`config.mk`:
```
export PLATFORM = asap7
export DESIGN_NAME = mips_mem_arbiter
export DESIGN_NICKNAME = d
export VERILOG_FILES = /design/src/rtl/mips_mem_arbiter.sv
export SDC_FILE = /design/constraint.sdc
export NUM_CORES = 1
export LEC_CHECK = 0
export BUFFER_PORTS_ARGS = -buffer_cell BUFx4_ASAP7_75t_R
export CAP_MARGIN = 20
export CORE_MARGIN = 1.2
export CORE_UTILIZATION = 24
export CORNER = WC
export CTS_CLUSTER_SIZE = 20
export DETAILED_ROUTE_END_ITERATION = 10
export PLACE_DENSITY = 0.79
export SYNTH_ARGS = -nofsm -noshare
export SYNTH_HDL_FRONTEND = slang
export SYNTH_SLANG_ARGS = --single-unit
```
`constraint.sdc`:
```
# times in ps, capacitances in fF
create_clock -name clk1 -period 280 [get_ports clk1]
set_input_delay 14 -clock clk1 [delete_from_list [all_inputs] [get_ports clk1]]
set_output_delay 14 -clock clk1 [all_outputs]
set_load 2 [all_outputs]
```
`src/rtl/mips_mem_arbiter.sv`:
```
// mips_mem_arbiter: shares one single-port memory between instruction fetch (IF),
// data access (DM) and a debug/loader port (DBG).
//
// Arbitration is fixed priority (DM > IF > DBG) with starvation aging for IF and DBG.
// A halted core hands the port to DBG. Grants are combinational. Read data returns one
// cycle after the grant, and the read owner is tracked so that only one rvalid fires.
//
// Build option: define MEM_ARB_DBG_EN to arbitrate the debug port. When it is not
// defined, the dbg_* inputs and halted are ignored, and dbg_gnt and dbg_rvalid read 0.
//
// Ports:
//   clk1, rst                               clock, async active-high reset
//   halted                                  core HALTED flag (DBG promotion)
//   if_req/if_addr -> if_gnt/if_rvalid/if_rdata
//   dm_req/dm_we/dm_addr/dm_wdata -> dm_gnt/dm_rvalid/dm_rdata
//   dbg_req/dbg_we/dbg_addr/dbg_wdata -> dbg_gnt/dbg_rvalid/dbg_rdata
//   mem_en/mem_we/mem_addr/mem_wdata        memory command (winner's request)
//   mem_rdata                               memory read data, one cycle after a read
module mips_mem_arbiter #(
    parameter int unsigned ADDR_W     = 10,
    parameter int unsigned DATA_W     = 32,
    parameter int unsigned STARVE_MAX = 4
) (
    input  logic              clk1,
    input  logic              rst,
    input  logic              halted,
    input  logic              if_req,
    input  logic [ADDR_W-1:0] if_addr,
    output logic              if_gnt,
    output logic              if_rvalid,
    output logic [DATA_W-1:0] if_rdata,
    input  logic              dm_req,
    input  logic              dm_we,
    input  logic [ADDR_W-1:0] dm_addr,
    input  logic [DATA_W-1:0] dm_wdata,
    output logic              dm_gnt,
    output logic              dm_rvalid,
    output logic [DATA_W-1:0] dm_rdata,
    input  logic              dbg_req,
    input  logic              dbg_we,
    input  logic [ADDR_W-1:0] dbg_addr,
    input  logic [DATA_W-1:0] dbg_wdata,
    output logic              dbg_gnt,
    output logic              dbg_rvalid,
    output logic [DATA_W-1:0] dbg_rdata,
    output logic              mem_en,
    output logic              mem_we,
    output logic [ADDR_W-1:0] mem_addr,
    output logic [DATA_W-1:0] mem_wdata,
    input  logic [DATA_W-1:0] mem_rdata
);

    localparam int unsigned CNT_W = 4;
    localparam logic [CNT_W-1:0] CNT_MAX = CNT_W'(STARVE_MAX);

    typedef enum logic [1:0] {
        OWN_IF  = 2'd0,
        OWN_DM  = 2'd1,
        OWN_DBG = 2'd2
    } owner_e;

    logic [CNT_W-1:0] if_wait_q, if_wait_d;
    logic             pend_q, pend_d;
    owner_e           owner_q, owner_d;
`ifdef MEM_ARB_DBG_EN
    logic [CNT_W-1:0] dbg_wait_q, dbg_wait_d;
`else
    // Debug inputs are intentionally ignored in this build.
    logic unused_dbg;
    assign unused_dbg = ^{halted, dbg_req, dbg_we, dbg_addr, dbg_wdata};
`endif

    // Winner selection: promotions first, then base priority DM > IF > DBG.
    always_comb begin
        if_gnt  = 1'b0;
        dm_gnt  = 1'b0;
        dbg_gnt = 1'b0;
        if (!rst) begin
`ifdef MEM_ARB_DBG_EN
            if (halted && dbg_req)                       dbg_gnt = 1'b1;
            else if (if_req && (if_wait_q == CNT_MAX))   if_gnt  = 1'b1;
            else if (dbg_req && (dbg_wait_q == CNT_MAX)) dbg_gnt = 1'b1;
            else if (dm_req)                             dm_gnt  = 1'b1;
            else if (if_req)                             if_gnt  = 1'b1;
            else if (dbg_req)                            dbg_gnt = 1'b1;
`else
            if (if_req && (if_wait_q == CNT_MAX)) if_gnt = 1'b1;
            else if (dm_req)                      dm_gnt = 1'b1;
            else if (if_req)                      if_gnt = 1'b1;
`endif
        end
    end

    // Memory command mux driven from the one-hot grant.
    always_comb begin
        mem_en    = if_gnt | dm_gnt | dbg_gnt;
        mem_we    = 1'b0;
        mem_addr  = '0;
        mem_wdata = '0;
        if (dm_gnt) begin
            mem_we    = dm_we;
            mem_addr  = dm_addr;
            mem_wdata = dm_wdata;
        end else if (if_gnt) begin
            mem_addr  = if_addr;
        end else if (dbg_gnt) begin
            mem_we    = dbg_we;
            mem_addr  = dbg_addr;
            mem_wdata = dbg_wdata;
        end
    end

    // Next state: saturating wait counters and read-owner tracking.
    always_comb begin
        if_wait_d = '0;
        if (if_req && !if_gnt)
            if_wait_d = (if_wait_q >= CNT_MAX) ? CNT_MAX : if_wait_q + CNT_W'(1);
`ifdef MEM_ARB_DBG_EN
        dbg_wait_d = '0;
        if (dbg_req && !dbg_gnt)
            dbg_wait_d = (dbg_wait_q >= CNT_MAX) ? CNT_MAX : dbg_wait_q + CNT_W'(1);
`endif
        pend_d  = mem_en && !mem_we;
        owner_d = owner_q;
        if (dm_gnt)       owner_d = OWN_DM;
        else if (if_gnt)  owner_d = OWN_IF;
        else if (dbg_gnt) owner_d = OWN_DBG;
    end

    // State registers; reset also drops any read still in flight.
    always_ff @(posedge clk1 or posedge rst) begin
        if (rst) begin
            if_wait_q  <= '0;
            pend_q     <= 1'b0;
            owner_q    <= OWN_IF;
`ifdef MEM_ARB_DBG_EN
            dbg_wait_q <= '0;
`endif
        end else begin
            if_wait_q  <= if_wait_d;
            pend_q     <= pend_d;
            owner_q    <= owner_d;
`ifdef MEM_ARB_DBG_EN
            dbg_wait_q <= dbg_wait_d;
`endif
        end
    end

    assign if_rvalid = pend_q && (owner_q == OWN_IF);
    assign dm_rvalid = pend_q && (owner_q == OWN_DM);
`ifdef MEM_ARB_DBG_EN
    assign dbg_rvalid = pend_q && (owner_q == OWN_DBG);
`else
    assign dbg_rvalid = 1'b0;
`endif

    // Read data is shared; each rvalid qualifies it for its owner.
    assign if_rdata  = mem_rdata;
    assign dm_rdata  = mem_rdata;
    assign dbg_rdata = mem_rdata;

endmodule

```
`asap7_excerpts/config.mk`:
```
# From asap7/config.mk (excerpt)
# The design's config.mk overrides what is set with ?=.
export DONT_USE_CELLS          = *x1p*_ASAP7* *xp*_ASAP7*
export DONT_USE_CELLS          += SDF* ICG*
export IO_PLACER_H             ?= M4
export IO_PLACER_V             ?= M5
export PLACE_DENSITY ?= 0.60
export MIN_ROUTING_LAYER       ?= M2
export MIN_CLK_ROUTING_LAYER   ?= M4
export MAX_ROUTING_LAYER       ?= M7
```
`asap7_excerpts/tech.lef`:
```
# From asap7/lef/asap7_tech_1x_201209.lef (excerpt)
LAYER M1
  TYPE ROUTING ;
  DIRECTION VERTICAL ;
  PITCH 0.036 ;
  WIDTH 0.018 ;
END M1
LAYER M2
  TYPE ROUTING ;
  DIRECTION HORIZONTAL ;
  WIDTH 0.018 ;
  PITCH 0.045 0.036 ;
END M2
LAYER M3
  TYPE ROUTING ;
  DIRECTION VERTICAL ;
  PITCH 0.036 ;
  WIDTH 0.018 ;
END M3
LAYER M4
  TYPE ROUTING ;
  DIRECTION HORIZONTAL ;
  PITCH 0.048 ;
  WIDTH 0.024 ;
END M4
LAYER M5
  TYPE ROUTING ;
  DIRECTION VERTICAL ;
  PITCH 0.048 ;
  WIDTH 0.024 ;
END M5
LAYER M6
  TYPE ROUTING ;
  DIRECTION HORIZONTAL ;
  PITCH 0.064 ;
  WIDTH 0.032 ;
END M6
LAYER M7
  TYPE ROUTING ;
  DIRECTION VERTICAL ;
  PITCH 0.064 ;
  WIDTH 0.032 ;
  TYPE ROUTING ;
  DIRECTION VERTICAL ;
END M7
# From asap7/lef/asap7sc7p5t_28_R_1x_220121a.lef (excerpt)
SITE asap7sc7p5t
  CLASS CORE ;
  SIZE 0.054 BY 0.270 ;
END asap7sc7p5t
```
`asap7_excerpts/setRC.tcl`:
```
# From asap7/setRC.tcl (excerpt)
# Resistance in kohm and capacitance in fF, per um of wire. Final timing uses extracted values instead.
set_layer_rc -layer M2 -resistance 4.62311E-02 -capacitance 1.84542E-01
set_layer_rc -layer M3 -resistance 3.63251E-02 -capacitance 1.53955E-01
set_layer_rc -layer M4 -resistance 2.03083E-02 -capacitance 1.89434E-01
set_layer_rc -layer M5 -resistance 1.93005E-02 -capacitance 1.71593E-01
set_layer_rc -layer M6 -resistance 1.18619E-02 -capacitance 1.76146E-01
set_layer_rc -layer M7 -resistance 1.25311E-02 -capacitance 1.47030E-01
set_wire_rc -signal -resistance 3.23151E-02 -capacitance 1.73323E-01
set_wire_rc -clock -resistance 5.13971E-02 -capacitance 1.44549E-01
```
`asap7_excerpts/cells.lib`:
```
/* Excerpt of the cell library that the flow read, with its values unchanged. Cells: for some kinds
   of gate, the type with the most total area after synthesis of the first run. It also covers part
   of the worst setup path after layout of the first run. Delay tables are given for some arcs of
   that path, cut to the rows and columns near its slews and loads. Units and nominal conditions,
   the same in each file, are given once. Other cells, attributes and tables are omitted. */
/* asap7/lib/NLDM/asap7sc7p5t_AO_RVT_SS_nldm_211120.lib.gz */
library (asap7sc7p5t_AO_RVT_SS_nldm_211120) {
  delay_model : table_lookup;
  capacitive_load_unit (1,ff);
  leakage_power_unit : "1pW";
  time_unit : "1ps";
  voltage_unit : "1V";
  nom_temperature : 100;
  nom_voltage : 0.63;
  operating_conditions (PVT_0P63V_100C) {
    process : 1;
    temperature : 100;
    voltage : 0.63;
  }
  cell (AO33x2_ASAP7_75t_R) {
    area : 0.1458;
    leakage_power () {
      value : 2544.54;
    }
    pin (Y) {
      direction : output;
      function : "(A1 * A2 * A3) + (B1 * B2 * B3)";
      max_capacitance : 92.16;
    }
    pin (A1) {
      direction : input;
      capacitance : 0.457158;
      rise_capacitance : 0.454522;
      fall_capacitance : 0.457158;
    }
    pin (A2) {
      direction : input;
      capacitance : 0.395074;
      rise_capacitance : 0.395074;
      fall_capacitance : 0.392174;
    }
    pin (A3) {
      direction : input;
      capacitance : 0.428775;
      rise_capacitance : 0.428775;
      fall_capacitance : 0.424403;
    }
    pin (B1) {
      direction : input;
      capacitance : 0.49015;
      rise_capacitance : 0.49015;
      fall_capacitance : 0.490097;
    }
    pin (B2) {
      direction : input;
      capacitance : 0.432394;
      rise_capacitance : 0.432394;
      fall_capacitance : 0.427358;
    }
    pin (B3) {
      direction : input;
      capacitance : 0.453133;
      rise_capacitance : 0.453133;
      fall_capacitance : 0.447244;
    }
  }
}
/* asap7/lib/NLDM/asap7sc7p5t_INVBUF_RVT_SS_nldm_220122.lib.gz */
library (asap7sc7p5t_INVBUF_RVT_SS_nldm_211120) {
  lu_table_template (delay_template_7x7_x1) {
    variable_1 : input_net_transition;
    variable_2 : total_output_net_capacitance;
  }
  cell (BUFx2_ASAP7_75t_R) {
    area : 0.0729;
    leakage_power () {
      value : 1885.9;
    }
    pin (Y) {
      direction : output;
      function : "A";
      max_capacitance : 92.16;
    }
    pin (A) {
      direction : input;
      capacitance : 0.5065;
      rise_capacitance : 0.5065;
      fall_capacitance : 0.506375;
    }
  }
  cell (BUFx4_ASAP7_75t_R) {
    area : 0.10206;
    pin (Y) {
      direction : output;
      function : "A";
      max_capacitance : 184.32;
      timing () {
        related_pin : "A";
        timing_sense : positive_unate;
        timing_type : combinational;
        cell_fall (delay_template_7x7_x1) {
          index_1 ("10, 20");
          index_2 ("2.88, 5.76");
          values ( \
            "41.3493, 46.899", \
            "44.8485, 50.4083" \
          );
        }
      }
    }
    pin (A) {
      direction : input;
      capacitance : 0.511385;
      rise_capacitance : 0.511385;
      fall_capacitance : 0.510635;
    }
  }
}
/* asap7/lib/NLDM/asap7sc7p5t_OA_RVT_SS_nldm_211120.lib.gz */
library (asap7sc7p5t_OA_RVT_SS_nldm_211120) {
  cell (OAI21x1_ASAP7_75t_R) {
    area : 0.11664;
    leakage_power () {
      value : 1909.21;
    }
    pin (Y) {
      direction : output;
      function : "(!A1 * !A2) + (!B)";
      max_capacitance : 46.08;
    }
    pin (A1) {
      direction : input;
      capacitance : 1.02824;
      rise_capacitance : 1.02824;
      fall_capacitance : 1.01848;
    }
    pin (A2) {
      direction : input;
      capacitance : 0.874367;
      rise_capacitance : 0.874367;
      fall_capacitance : 0.872499;
    }
    pin (B) {
      direction : input;
      capacitance : 1.16756;
      rise_capacitance : 1.16664;
      fall_capacitance : 1.16756;
    }
  }
}
/* asap7/lib/NLDM/asap7sc7p5t_SEQ_RVT_SS_nldm_220123.lib */
library (asap7sc7p5t_SEQ_RVT_SS_nldm_220123) {
  lu_table_template (delay_template_7x7) {
    variable_1 : input_net_transition;
    variable_2 : total_output_net_capacitance;
  }
  cell (DFFASRHQNx1_ASAP7_75t_R) {
    area : 0.37908;
    leakage_power () {
      value : 4004.39;
    }
    pin (QN) {
      direction : output;
      function : "IQN";
      max_capacitance : 46.08;
      timing () {
        related_pin : "CLK";
        timing_sense : non_unate;
        timing_type : rising_edge;
        cell_rise (delay_template_7x7) {
          index_1 ("5, 10, 20");
          index_2 ("1.44, 2.88");
          values ( \
            "83.5419, 97.0244", \
            "85.3986, 98.8772", \
            "89.1247, 102.605" \
          );
        }
      }
    }
    pin (CLK) {
      direction : input;
      capacitance : 0.433982;
      rise_capacitance : 0.433982;
      fall_capacitance : 0.433396;
    }
    pin (D) {
      direction : input;
      capacitance : 0.527811;
      rise_capacitance : 0.527811;
      fall_capacitance : 0.521693;
    }
    pin (RESETN) {
      direction : input;
      capacitance : 0.704025;
      rise_capacitance : 0.704025;
      fall_capacitance : 0.701066;
    }
    pin (SETN) {
      direction : input;
      capacitance : 1.02641;
      rise_capacitance : 1.02641;
      fall_capacitance : 1.0259;
    }
    ff (IQN,IQNN) {
      clear : "!SETN";
      clocked_on : "CLK";
      next_state : "!D";
      preset : "!RESETN";
    }
  }
}
/* asap7/lib/NLDM/asap7sc7p5t_SIMPLE_RVT_SS_nldm_211120.lib.gz */
library (asap7sc7p5t_SIMPLE_RVT_SS_nldm_211120) {
  lu_table_template (delay_template_7x7_x1) {
    variable_1 : input_net_transition;
    variable_2 : total_output_net_capacitance;
  }
  cell (AND3x1_ASAP7_75t_R) {
    area : 0.08748;
    leakage_power () {
      value : 1507.8;
    }
    pin (Y) {
      direction : output;
      function : "(A * B * C)";
      max_capacitance : 46.08;
      timing () {
        related_pin : "C";
        timing_sense : positive_unate;
        timing_type : combinational;
        cell_fall (delay_template_7x7_x1) {
          index_1 ("10, 20, 40");
          index_2 ("0.72, 1.44");
          values ( \
            "23.9155, 27.985", \
            "27.5578, 31.6213", \
            "34.0864, 38.1808" \
          );
        }
      }
    }
    pin (A) {
      direction : input;
      capacitance : 0.548668;
      rise_capacitance : 0.547046;
      fall_capacitance : 0.548668;
    }
    pin (B) {
      direction : input;
      capacitance : 0.511133;
      rise_capacitance : 0.511133;
      fall_capacitance : 0.501984;
    }
    pin (C) {
      direction : input;
      capacitance : 0.510343;
      rise_capacitance : 0.510343;
      fall_capacitance : 0.499426;
    }
  }
  cell (NAND2x1_ASAP7_75t_R) {
    area : 0.08748;
    pin (Y) {
      direction : output;
      function : "(!A) + (!B)";
      max_capacitance : 46.08;
      timing () {
        related_pin : "B";
        timing_sense : negative_unate;
        timing_type : combinational;
        cell_fall (delay_template_7x7_x1) {
          index_1 ("20, 40, 80");
          index_2 ("0.72, 1.44, 2.88, 5.76");
          values ( \
            "13.6523, 17.3212, 23.6727, 36.3268", \
            "17.6222, 22.6604, 30.5918, 43.5317", \
            "22.5577, 29.4689, 40.4363, 56.6554" \
          );
        }
      }
    }
    pin (A) {
      direction : input;
      capacitance : 0.924899;
      rise_capacitance : 0.924899;
      fall_capacitance : 0.89242;
    }
    pin (B) {
      direction : input;
      capacitance : 0.924444;
      rise_capacitance : 0.924352;
      fall_capacitance : 0.924444;
    }
  }
  cell (OR3x2_ASAP7_75t_R) {
    area : 0.10206;
    pin (Y) {
      direction : output;
      function : "(A) + (B) + (C)";
      max_capacitance : 92.16;
      timing () {
        related_pin : "B";
        timing_sense : positive_unate;
        timing_type : combinational;
        cell_fall (delay_template_7x7_x1) {
          index_1 ("20, 40, 80");
          index_2 ("2.88, 5.76, 11.52");
          values ( \
            "62.7735, 72.9268, 89.6655", \
            "67.0084, 77.1663, 93.875", \
            "75.8327, 86.0612, 102.807" \
          );
        }
      }
    }
    pin (A) {
      direction : input;
      capacitance : 0.54974;
      rise_capacitance : 0.54974;
      fall_capacitance : 0.548778;
    }
    pin (B) {
      direction : input;
      capacitance : 0.50876;
      rise_capacitance : 0.501622;
      fall_capacitance : 0.50876;
    }
    pin (C) {
      direction : input;
      capacitance : 0.538296;
      rise_capacitance : 0.529822;
      fall_capacitance : 0.538296;
    }
  }
}
```
The excerpt's cells in the synthesized netlist of the first run
{ "synth_cell_usage": {"columns": ["lib_cell", "n", "total_area_um2"], "rows": [
  ["BUFx2", 109, 7.946],
  ["AND3x1", 33, 2.887],
  ["DFFASRHQNx1", 5, 1.895],
  ["AO33x2", 10, 1.458],
  ["OAI21x1", 2, 0.233],
  ["NAND2x1", 1, 0.087],
  ["other types (14)", 24, 2.304],
  ["all cells", 184, 16.811]
]} }

Slew, load and delay along the final worst setup path of the first run
With extracted wires. A load is pins plus wire; the timer also models wire resistance, so a delay can differ from the table's value at that load.
{ "layout_path_start": {"path_type": "reg2out", "launch_clock_arrival_ps": 51.4} }
{ "layout_path_arcs": {"columns": ["lib_cell", "arc", "edge_in_out", "input_wire_delay_ps", "input_slew_ps", "load_cap_fF", "arc_delay_ps", "out_arrival_ps"], "rows": [
  ["DFFASRHQNx1", "CLK -> QN", "rise -> rise", 0.0, 17.1, 1.60, 89.5, 140.9],
  ["NAND2x1", "B -> Y", "rise -> fall", 0.1, 43.8, 1.44, 23.3, 164.3],
  ["OR3x2", "B -> Y", "fall -> fall", 0.1, 25.8, 2.93, 64.1, 228.6],
  ["BUFx6f", "A -> Y", "fall -> fall", 0.2, 31.1, 7.96, 37.3, 266.0],
  ["BUFx3", "A -> Y", "fall -> fall", 2.4, 23.6, 1.78, 32.1, 300.5],
  ["AND3x1", "C -> Y", "fall -> fall", 0.2, 13.8, 0.68, 25.0, 325.8],
  ["BUFx4", "A -> Y", "fall -> fall", 0.1, 12.2, 2.16, 40.7, 366.5]
]} }
{ "layout_capture": {"arrival_time_ps": 366.7, "t_required_ps": 266.0, "setup_slack_ps": -100.7} }

==> flow_metrics.env, run 1 <==
export IMPL_status="complete, but fails checks"
export IMPL_violations="setup timing"
export IMPL_drive_above_1_share_pct=71.57
export IMPL_cp_required_ps=266
export IMPL_crit_type="reg -> out"
export IMPL_slew_viol_final=0
export IMPL_synth_comb_area_leader="buffers and inverters"
export IMPL_drcViolationCount=0
export IMPL_finClkSkew_ps=2.375
export IMPL_clock_path_buffers=2
export IMPL_antenna_left=0
export IMPL_nFillCells=341
export IMPL_die_y_um=10.77
export IMPL_synth_common_cells="BUFx2 (109), AND3x1 (33), AO33x2 (10)"
export IMPL_leakage_nw=400.9
export IMPL_max_cap_violations=0
export IMPL_place_congestion=0.5041
export IMPL_syn_instance_count=184
export IMPL_antenna_cells=0
export IMPL_yosysSeqAreaShare_pct=11.27
export IMPL_synthFlopType="DFFASRHQNx1"
export IMPL_switchingPower_mw=0.02709
export IMPL_power_frac_comb_pct=64.7
export IMPL_portBuffers=104
export IMPL_synth_most_common_cell="BUFx2"
export IMPL_num_rows=30
export IMPL_dpl_hpwl_um=416.3
export IMPL_yosys_area_share_adder_pct=0
export IMPL_tightest_slew_ps=82.58
export IMPL_hold_viol_final=0
export IMPL_dp_slack_ps=-48.87
export IMPL_use_m4_pct=4.278
export IMPL_synth_simple_gate_area_share_pct=22.38
export IMPL_vias=1552
export IMPL_cts_made_buffers=3
export IMPL_yosysUniqueCellTypes=20
export IMPL_synth_seq_cells=5
export IMPL_pwr_share_clk_pct=19.6
export IMPL_grt_pass1_wl_um=735
export IMPL_critPathArrivalTime_ps=367
export IMPL_dpl_instance_area_um2=22.13
export IMPL_cts_tree="built"
export IMPL_setup_viol=48
export IMPL_power_density_nw_per_um2=3741
export IMPL_yosys_warnings=1
export IMPL_synth_async_sr_flop_share_pct=100.0
export IMPL_grt_busiest_layer="M2"
export IMPL_gr_usage_all_layers_pct=5.046
export IMPL_yosysTopAreaCell="BUFx2"
export IMPL_htree_levels=1
export IMPL_setup_tns_ps=-4304
export IMPL_root_buffer="BUFx2"
export IMPL_fmax_mhz=2627
export IMPL_finalNonFillerCells=264
export IMPL_post_route_period_util_pct=136.0
export IMPL_synth_xor_area_share_pct=0.9540
export IMPL_drtIter0Drc=38
export IMPL_hold_path_class="in -> async"
export IMPL_fin_nets=339
export IMPL_synth_area_um2=16.81
export IMPL_yosysTopAreaCellShare_pct=47.27
export IMPL_fin_ws_ps=-100.7
export IMPL_end_kind="primary output"
export IMPL_design_portCount=280
export IMPL_worstSetupStartpointType="register"
export IMPL_p_int_mw=0.06136
export IMPL_max_slew_margin_pct=74.19
export IMPL_power_total_mw=0.08886
export IMPL_grt_pass1_vias=1548
export IMPL_cts_clk_slew_worst_paths_ps=18
export IMPL_grt_ovfl_total=0
export IMPL_use_m2_pct=8.890
export IMPL_die_w_um=10.77
export IMPL_worstPathMaxFanout=12
export IMPL_fin_area_um2=23.75
export IMPL_finalWirelength_um=509
export IMPL_core_um2=67.36
export IMPL_via_per_inst=5.879
export IMPL_clock_latency_ps=52
export IMPL_grt_max_degree=31
export IMPL_area_growth_pct=41.28
export IMPL_first_pass_iters=2
export IMPL_syn_area_per_cell_um2=0.09136
export IMPL_rsz0062_at_grt="true"
export IMPL_synth_compound_area_share_pct=13.79
export IMPL_dieArea_um2=116.0
export IMPL_p_sw_share_pct=30.49
export IMPL_cts_sinks=5
export IMPL_wl_per_cell_um=1.928
export IMPL_min_period_ps=380.7
export IMPL_pwr_share_seq_pct=15.6
export IMPL_yosys_top_cells_area="BUFx2 (47%), AND3x1 (17%), DFFASRHQNx1 (11%)"
export IMPL_dp_cells=253
export IMPL_start_util_pct=24.96
export IMPL_use_m3_pct=8.589
export IMPL_peakVddDrop_mv=0.7904
==> registers in the layout, summed over array words and instances (netlist names) <==
signal     count
if_wait_q      3
owner_q        1
pend_q         1
==> final cells by class <==
| type | instances | area, um2 | area share [%] |
|---|---|---|---|
| clock buffers | 4 | 0.2916 | 1.228 |
| inverters | 5 | 0.2333 | 0.9822 |
| multi-input cells | 62 | 6.371 | 26.83 |
| flip-flops and latches | 5 | 1.895 | 7.980 |
| well taps | 60 | 1.750 | 7.366 |
| tie cells | 7 | 0.3062 | 1.289 |
| repair buffers | 121 | 12.90 | 54.33 |
==> worst max-delay path: stages, from the launching register on <==
cell	delay [ps]
DFFASRHQNx1	90
NAND2x1	23
OR3x2	64
BUFx6f	37
BUFx3	32
AND3x1	25
BUFx4	41
==> metrics by stage <==
| step | hold slack, ps | util (%) |
|---|---|---|
| floorplan | -0.9038 | - |
| global placement | 28.08 | 32.86 |
| detailed placement | 28.08 | 32.86 |
| CTS | 11.94 | 34.98 |
| global route | 12.65 | 35.26 |
| finish | 13.53 | 35.26 |
==> per-layer routing <==
metal  wire length [um]  vias to the layer above
M7                    0                        -
M6                    6                        0
M5                   62                       50
M4                   98                      126
M3                  181                      135
M2                  160                      686
M1                    -                      555
==> worst paths after layout <==
kind	startpoint	endpoint	slack (ps)	cells past startpoint
worst max-delay path	if_wait_q[1]$_DFF_PP0_	mem_wdata[0]	-101	6
worst min-delay path	rst	owner_q[0]$_DFFE_PP0P_	14	3
worst max register to register	if_wait_q[1]$_DFF_PP0_	pend_q$_DFF_PP0_	-13	5
worst min register to register	owner_q[0]$_DFFE_PP0P_	owner_q[0]$_DFFE_PP0P_	115	2
max in group asynchronous	rst	if_wait_q[2]$_DFF_PP0_	245	3
min in group clk1	dm_we	pend_q$_DFF_PP0_	15	3
==> placed cells by master (no fill, tap or decap) <==
master | netlist | layout
AND2x2 | 6 | 6
AND3x1 | 33 | 33
AO32x1 | 2 | 2
AO33x2 | 10 | 10
AOI211x1 | 1 | 1
BUFx2 | 109 | 9
BUFx3 | 0 | 6
BUFx4 | 0 | 92
BUFx6f | 1 | 18
DFFASRHQNx1 | 5 | 5
INVx1 | 4 | 4
INVx2 | 1 | 1
NAND2x1 | 1 | 1
NOR2x1 | 2 | 2
OA211x2 | 1 | 1
OA21x2 | 1 | 1
OAI21x1 | 2 | 3
OR3x2 | 0 | 1
TIEHIx1 | 1 | 5
TIELOx1 | 1 | 2
XOR2x2 | 1 | 1
==> cells by family (layout without fill, tap and decap cells) <==
kind of cell / after synthesis / after routing
AOI/OAI and AO/OA: 17 / 18
xor gates and xnor gates: 1 / 1
buffers and inverters: 116 / 130
DFF: 5 / 5
other: 2 / 7
and+or+nand+nor: 43 / 43
==> power by group through the flow <==
stage | Clock [mW] | Combinational (mW) | Sequential (mW)
detailed placement | 0 | 0.0536 | 0.0141
CTS | 0.0177 | 0.0572 | 0.0139
finish | 0.0174 | 0.0575 | 0.0139
floorplan | 0 | 0.0498 | 0.0143
global placement | 0 | 0.0533 | 0.0141
global route | 0.0186 | 0.0602 | 0.0140
==> repair_timing <==
item,in CTS,in global routing
hold buffers,0,0
setup buffers,3,2
pin swaps,5,1
setup endpoints to repair,46,47
resized for setup,31,2
cloned,2,0
Note: power is estimated with default switching activity, not from simulation.
==> run 2: changes to the inputs <==
- REMOVE_ABC_BUFFERS: unset -> 1
==> flow_metrics.env, run 2 (synthesis gave the netlist of run 1 again) <==
export IMPL_status="complete, but fails checks"
export IMPL_violations="setup timing"
export IMPL_r2r_end="pend_q$_DFF_PP0_"
export IMPL_cp_required_ps=266
export IMPL_fin_area_um2=25.62
export IMPL_crit_type="reg -> out"
export IMPL_vias=1771
export IMPL_max_slew_margin_pct=78.67
export IMPL_final_common_cell="BUFx4"
export IMPL_clock_path_buffers=2
export IMPL_antenna_cells=0
export IMPL_drive_above_1_share_pct=71.98
export IMPL_finClkSkew_ps=1.000
export IMPL_wl_per_cell_um=3.734
export IMPL_area_growth_pct=52.38
export IMPL_grt_max_degree=34
export IMPL_dpl_instance_area_um2=22.31
export IMPL_post_route_period_util_pct=139.3
export IMPL_dieArea_um2=116.0
export IMPL_drcViolationCount=0
export IMPL_hold_path_class="in -> async"
export IMPL_first_pass_iters=4
export IMPL_fmax_mhz=2564
export IMPL_leakage_nw=472.8
export IMPL_min_period_ps=390.0
export IMPL_place_congestion=0.5989
export IMPL_crit_chain="NAND2x1 > OR3x1 > BUFx6f > BUFx3 > AND3x1 > BUFx4"
export IMPL_tightest_slew_ps=68.26
export IMPL_cts_tree="built"
export IMPL_path_depth=6
export IMPL_reg_largest_list="if_wait_q: 3 flops, owner_q: 1 flops, pend_q: 1 flops"
export IMPL_cts_clk_slew_worst_paths_ps=20
export IMPL_grt_pass1_wl_um=1272
export IMPL_drtIter0Drc=38
export IMPL_end_kind="primary output"
export IMPL_dpl_hpwl_um=871.1
export IMPL_start_util_pct=24.96
export IMPL_via_per_inst=6.633
export IMPL_gr_usage_all_layers_pct=9.986
export IMPL_path_buf_inv=3
export IMPL_path_delay_family="simple AND/OR/NAND/NOR gates"
export IMPL_htree_levels=1
export IMPL_grt_pass1_vias=1868
export IMPL_critPathArrivalTime_ps=376
export IMPL_num_rows=30
export IMPL_cpMaxStageDelayCell="DFFASRHQNx1"
export IMPL_setup_viol=47
export IMPL_top_register="if_wait_q"
export IMPL_hold_viol_final=0
export IMPL_final_util_pct=38.03
export IMPL_root_buffer="BUFx2"
export IMPL_fin_ws_ps=-110.0
export IMPL_rsz0062_at_grt="true"
export IMPL_antenna_left=0
export IMPL_die_y_um=10.77
export IMPL_cts_sinks=5
export IMPL_worstPathMaxFanout=8
export IMPL_power_density_nw_per_um2=3691
export IMPL_slew_viol_final=0
export IMPL_fin_nets=342
export IMPL_largest_register_ffs=3
export IMPL_rr_worst_depth=6
export IMPL_crit_path_max_incr_delay_ps=95
export IMPL_portBuffers=104
export IMPL_grt_ovfl_total=0
export IMPL_peakVddDrop_mv=0.6850
export IMPL_core_um2=67.36
export IMPL_cts_made_buffers=3
export IMPL_clock_latency_ps=52
export IMPL_design_portCount=280
export IMPL_most_common_layout_cells="BUFx4 (63), BUFx6f (45), AND3x1 (32)"
export IMPL_worstSetupStartpointType="register"
export IMPL_finalNonFillerCells=267
export IMPL_die_w_um=10.77
export IMPL_max_cap_violations=0
export IMPL_power_total_mw=0.09456
export IMPL_r2r_start="if_wait_q[0]$_DFF_PP0_"
export IMPL_finalWirelength_um=997
export IMPL_r2r_setup_slack_ps=-31
export IMPL_dp_cells=255
[run 2: cell types whose count changed in the layout (fill, tap and decap cells not counted), sizes merged]
cell	delta
BUF	+3
[run 2: worst min-delay path, cell delays in order]
cell	delay, ps
BUFx4	35
INVx2	14
BUFx2	32
[run 2: layout make-up]
| class | count | area, um2 |
|---|---|---|
| clock buffer | 4 | 0.2916 |
| tie | 7 | 0.3062 |
| sequential | 5 | 1.895 |
| fill | 295 | 41.74 |
| inverter | 5 | 0.2333 |
| timing repair buffer | 124 | 14.67 |
| tap | 60 | 1.750 |
| multi-input combinational | 62 | 6.474 |
[run 2: power breakdown]
group          switching (mW)  leakage (nW)  internal (mW)
registers            0.000833          10.6         0.0130
clock network         0.00696          3.77         0.0111
logic                  0.0216           458         0.0406
total                  0.0294           473         0.0647
[run 2: repair_timing]
action / CTS / global route
hold endpoints to repair: 0 / 0
setup endpoints to repair: 46 / 47
cloned: 2 / 0
hold buffers: 0 / 0
resized for setup: 89 / 6
setup buffers: 6 / 2
pin swaps: 7 / 10
[run 2: worst max path at each step]
stage	start	to	slack (ps)
after floorplan	if_wait_q[0]$_DFF_PP0_	owner_q[0]$_DFFE_PP0P_	-130
after global placement	if_wait_q[0]$_DFF_PP0_	dm_gnt	-49
after detailed placement	if_wait_q[1]$_DFF_PP0_	mem_wdata[4]	-55
after CTS	if_wait_q[0]$_DFF_PP0_	mem_wdata[1]	-107
after global routing	if_wait_q[1]$_DFF_PP0_	mem_wdata[1]	-121
final	if_wait_q[1]$_DFF_PP0_	mem_wdata[7]	-110
[run 2: metal layers]
layer	routed length, um	track usage [%]	vias up	part of all wire [%]
M1	-	-	561	-
M2	155	10.60	695	16
M3	191	8.616	209	19
M4	283	13.23	198	28
M5	214	11.72	67	21
M6	85	7.910	41	8.5
M7	67	6.347	-	6.7
[run 2: through the flow]
step | setup TNS, ps | hold slack [ps] | setup slack, ps
final | -4709 | 4.722 | -110.0
after global routing | -5182 | 5.725 | -120.7
after CTS | -4528 | 6.015 | -107.0
after detailed placement | -2157 | 28.12 | -55.21
after global placement | -1917 | 28.12 | -48.70
after floorplan | -5714 | -0.9038 | -130.4
==> run 3: changes to the inputs <==
- CORE_MARGIN: 1.2 -> unset
- CORE_UTILIZATION: 24 -> 27
- PLACE_DENSITY: 0.79 -> 0.84
- clock period: 280 -> 400 ps (I/O delays scaled with it)
==> flow_metrics.env, run 3 (synthesis gave the netlist of run 1 again) <==
export IMPL_grt_pass1_vias=1755
export IMPL_grt_pass1_wl_um=1362
export IMPL_top_register="if_wait_q"
export IMPL_clock_latency_ps=54
export IMPL_slew_viol_final=0
export IMPL_design_portCount=280
export IMPL_grt_max_degree=28
export IMPL_drive_above_1_share_pct=71.78
export IMPL_hold_path_class="in -> reg"
export IMPL_num_rows=28
export IMPL_dp_cells=243
export IMPL_gr_usage_all_layers_pct=12.70
export IMPL_finClkSkew_ps=2.027
export IMPL_wl_per_cell_um=4.143
export IMPL_path_buf_inv=3
export IMPL_drtIter0Drc=50
export IMPL_hold_slack_ps=14.20
export IMPL_critPathArrivalTime_ps=385
export IMPL_die_w_um=9.890
export IMPL_most_common_layout_cells="BUFx4 (87), AND3x1 (33), BUFx6f (21)"
export IMPL_post_route_period_util_pct=101.1
export IMPL_power_density_nw_per_um2=2617
export IMPL_crit_path_max_incr_delay_ps=91
export IMPL_antenna_cells=0
export IMPL_holdPathStages=3
export IMPL_dieArea_um2=97.81
export IMPL_dpl_hpwl_um=912.8
export IMPL_fin_nets=337
export IMPL_first_pass_iters=4
export IMPL_final_common_cell="BUFx4"
export IMPL_cts_clk_slew_worst_paths_ps=19
export IMPL_hold_viol_final=0
export IMPL_drcViolationCount=0
export IMPL_status="complete, but fails checks"
export IMPL_dpl_instance_area_um2=21.39
export IMPL_start_util_pct=28.40
export IMPL_max_slew_margin_pct=59.13
export IMPL_finalWirelength_um=1069
export IMPL_tightest_slew_ps=130.8
export IMPL_cts_tree="built"
export IMPL_grt_ovfl_total=0
export IMPL_antenna_left=0
export IMPL_path_delay_family="flip-flops"
export IMPL_peakVddDrop_mv=0.4007
export IMPL_vias=1732
export IMPL_rsz0062_at_grt="true"
export IMPL_final_util_pct=40.64
export IMPL_path_depth=6
export IMPL_wl_m4_um=314
export IMPL_largest_register_ffs=3
export IMPL_wl_m3_um=188
export IMPL_area_growth_pct=43.10
export IMPL_power_total_mw=0.06295
export IMPL_reg_largest_list="if_wait_q: 3 flops, owner_q: 1 flops, pend_q: 1 flops"
export IMPL_core_um2=59.19
export IMPL_end_kind="primary output"
export IMPL_via_per_inst=6.713
export IMPL_dp_slack_ps=40.35
export IMPL_portBuffers=104
export IMPL_worstSetupStartpointType="register"
export IMPL_min_period_ps=404.5
export IMPL_crit_chain="NAND2x1 > OR3x2 > BUFx6f > BUFx6f > AO33x2 > BUFx6f"
export IMPL_setup_viol=30
export IMPL_crit_type="reg -> out"
export IMPL_top_layer="M7"
export IMPL_root_buffer="BUFx2"
export IMPL_clock_path_buffers=2
export IMPL_setup_tns_ps=-51.65
export IMPL_die_y_um=9.890
export IMPL_fin_ws_ps=-4.522
export IMPL_cp_required_ps=380
export IMPL_max_cap_violations=0
export IMPL_cts_made_buffers=3
export IMPL_worstPathMaxFanout=6
export IMPL_wl_m2_um=163
export IMPL_cp_common_cell="BUFx6f"
export IMPL_violations="setup timing"
export IMPL_rr_worst_depth=5
export IMPL_htree_levels=1
export IMPL_finalNonFillerCells=258
export IMPL_leakage_nw=425.5
export IMPL_fmax_mhz=2472
export IMPL_cts_sinks=5
export IMPL_place_congestion=0.6623
export IMPL_fin_area_um2=24.06
export IMPL_cpMaxStageDelayCell="DFFASRHQNx1"
-- run 3: changes by cell type in the layout (fill, tap and decap cells not counted), sizes merged --
cell / before / now
BUF: 128 / 124
OAI21: 3 / 2
-- run 3: repair_timing --
item / 4_1_cts / 5_1_grt
hold buffers: 1 / 0
pin swaps: 12 / 8
gates cloned: 2 / 0
resized for setup: 35 / 12
setup endpoints to repair: 10 / 38
setup buffers: 7 / 1
endpoints found under the hold margin: 5 / 0
-- run 3: layer usage --
layer | up-vias | GRT usage, %
M3 | 181 | 10.07
M6 | 34 | 8.003
M5 | 52 | 20.33
M1 | 549 | -
M7 | - | 4.345
M2 | 724 | 11.31
M4 | 192 | 19.06
-- run 3: worst paths after layout --
| check | start | to | slack (ps) |
|---|---|---|---|
| setup reg to reg | if_wait_q[1]$_DFF_PP0_ | owner_q[0]$_DFFE_PP0P_ | 87 |
| min in group asynchronous | rst | pend_q$_DFF_PP0_ | 17 |
| hold / removal | if_req | if_wait_q[2]$_DFF_PP0_ | 14 |
| setup / recovery | if_wait_q[1]$_DFF_PP0_ | mem_addr[2] | -5 |
| max in group asynchronous | rst | if_wait_q[1]$_DFF_PP0_ | 362 |
| hold reg to reg | owner_q[0]$_DFFE_PP0P_ | owner_q[0]$_DFFE_PP0P_ | 118 |
-- run 3: cell type report --
cell class              count  area [um2]
inverters                   5      0.2333
fillers                   293       35.14
tie cells                   7      0.3062
clock buffers               4      0.2916
well taps                  56       1.633
repair buffers            120       13.44
multi-input cells          61       6.255
flip-flops and latches      5       1.895
-- run 3: worst register-to-register path: stages, from the launching register on --
cell and delay, ps:
DFFASRHQNx1 97, NAND2x1 37, OR3x2 39, BUFx6f 29
BUFx2 40, AO32x1 40
-- run 3: power breakdown --
part,leakage [nW],internal (mW),switching [mW]
logic,411,0.0257,0.0142
registers,10.6,0.00910,0.000605
clock network,3.77,0.00779,0.00514
total,425,0.0426,0.0199
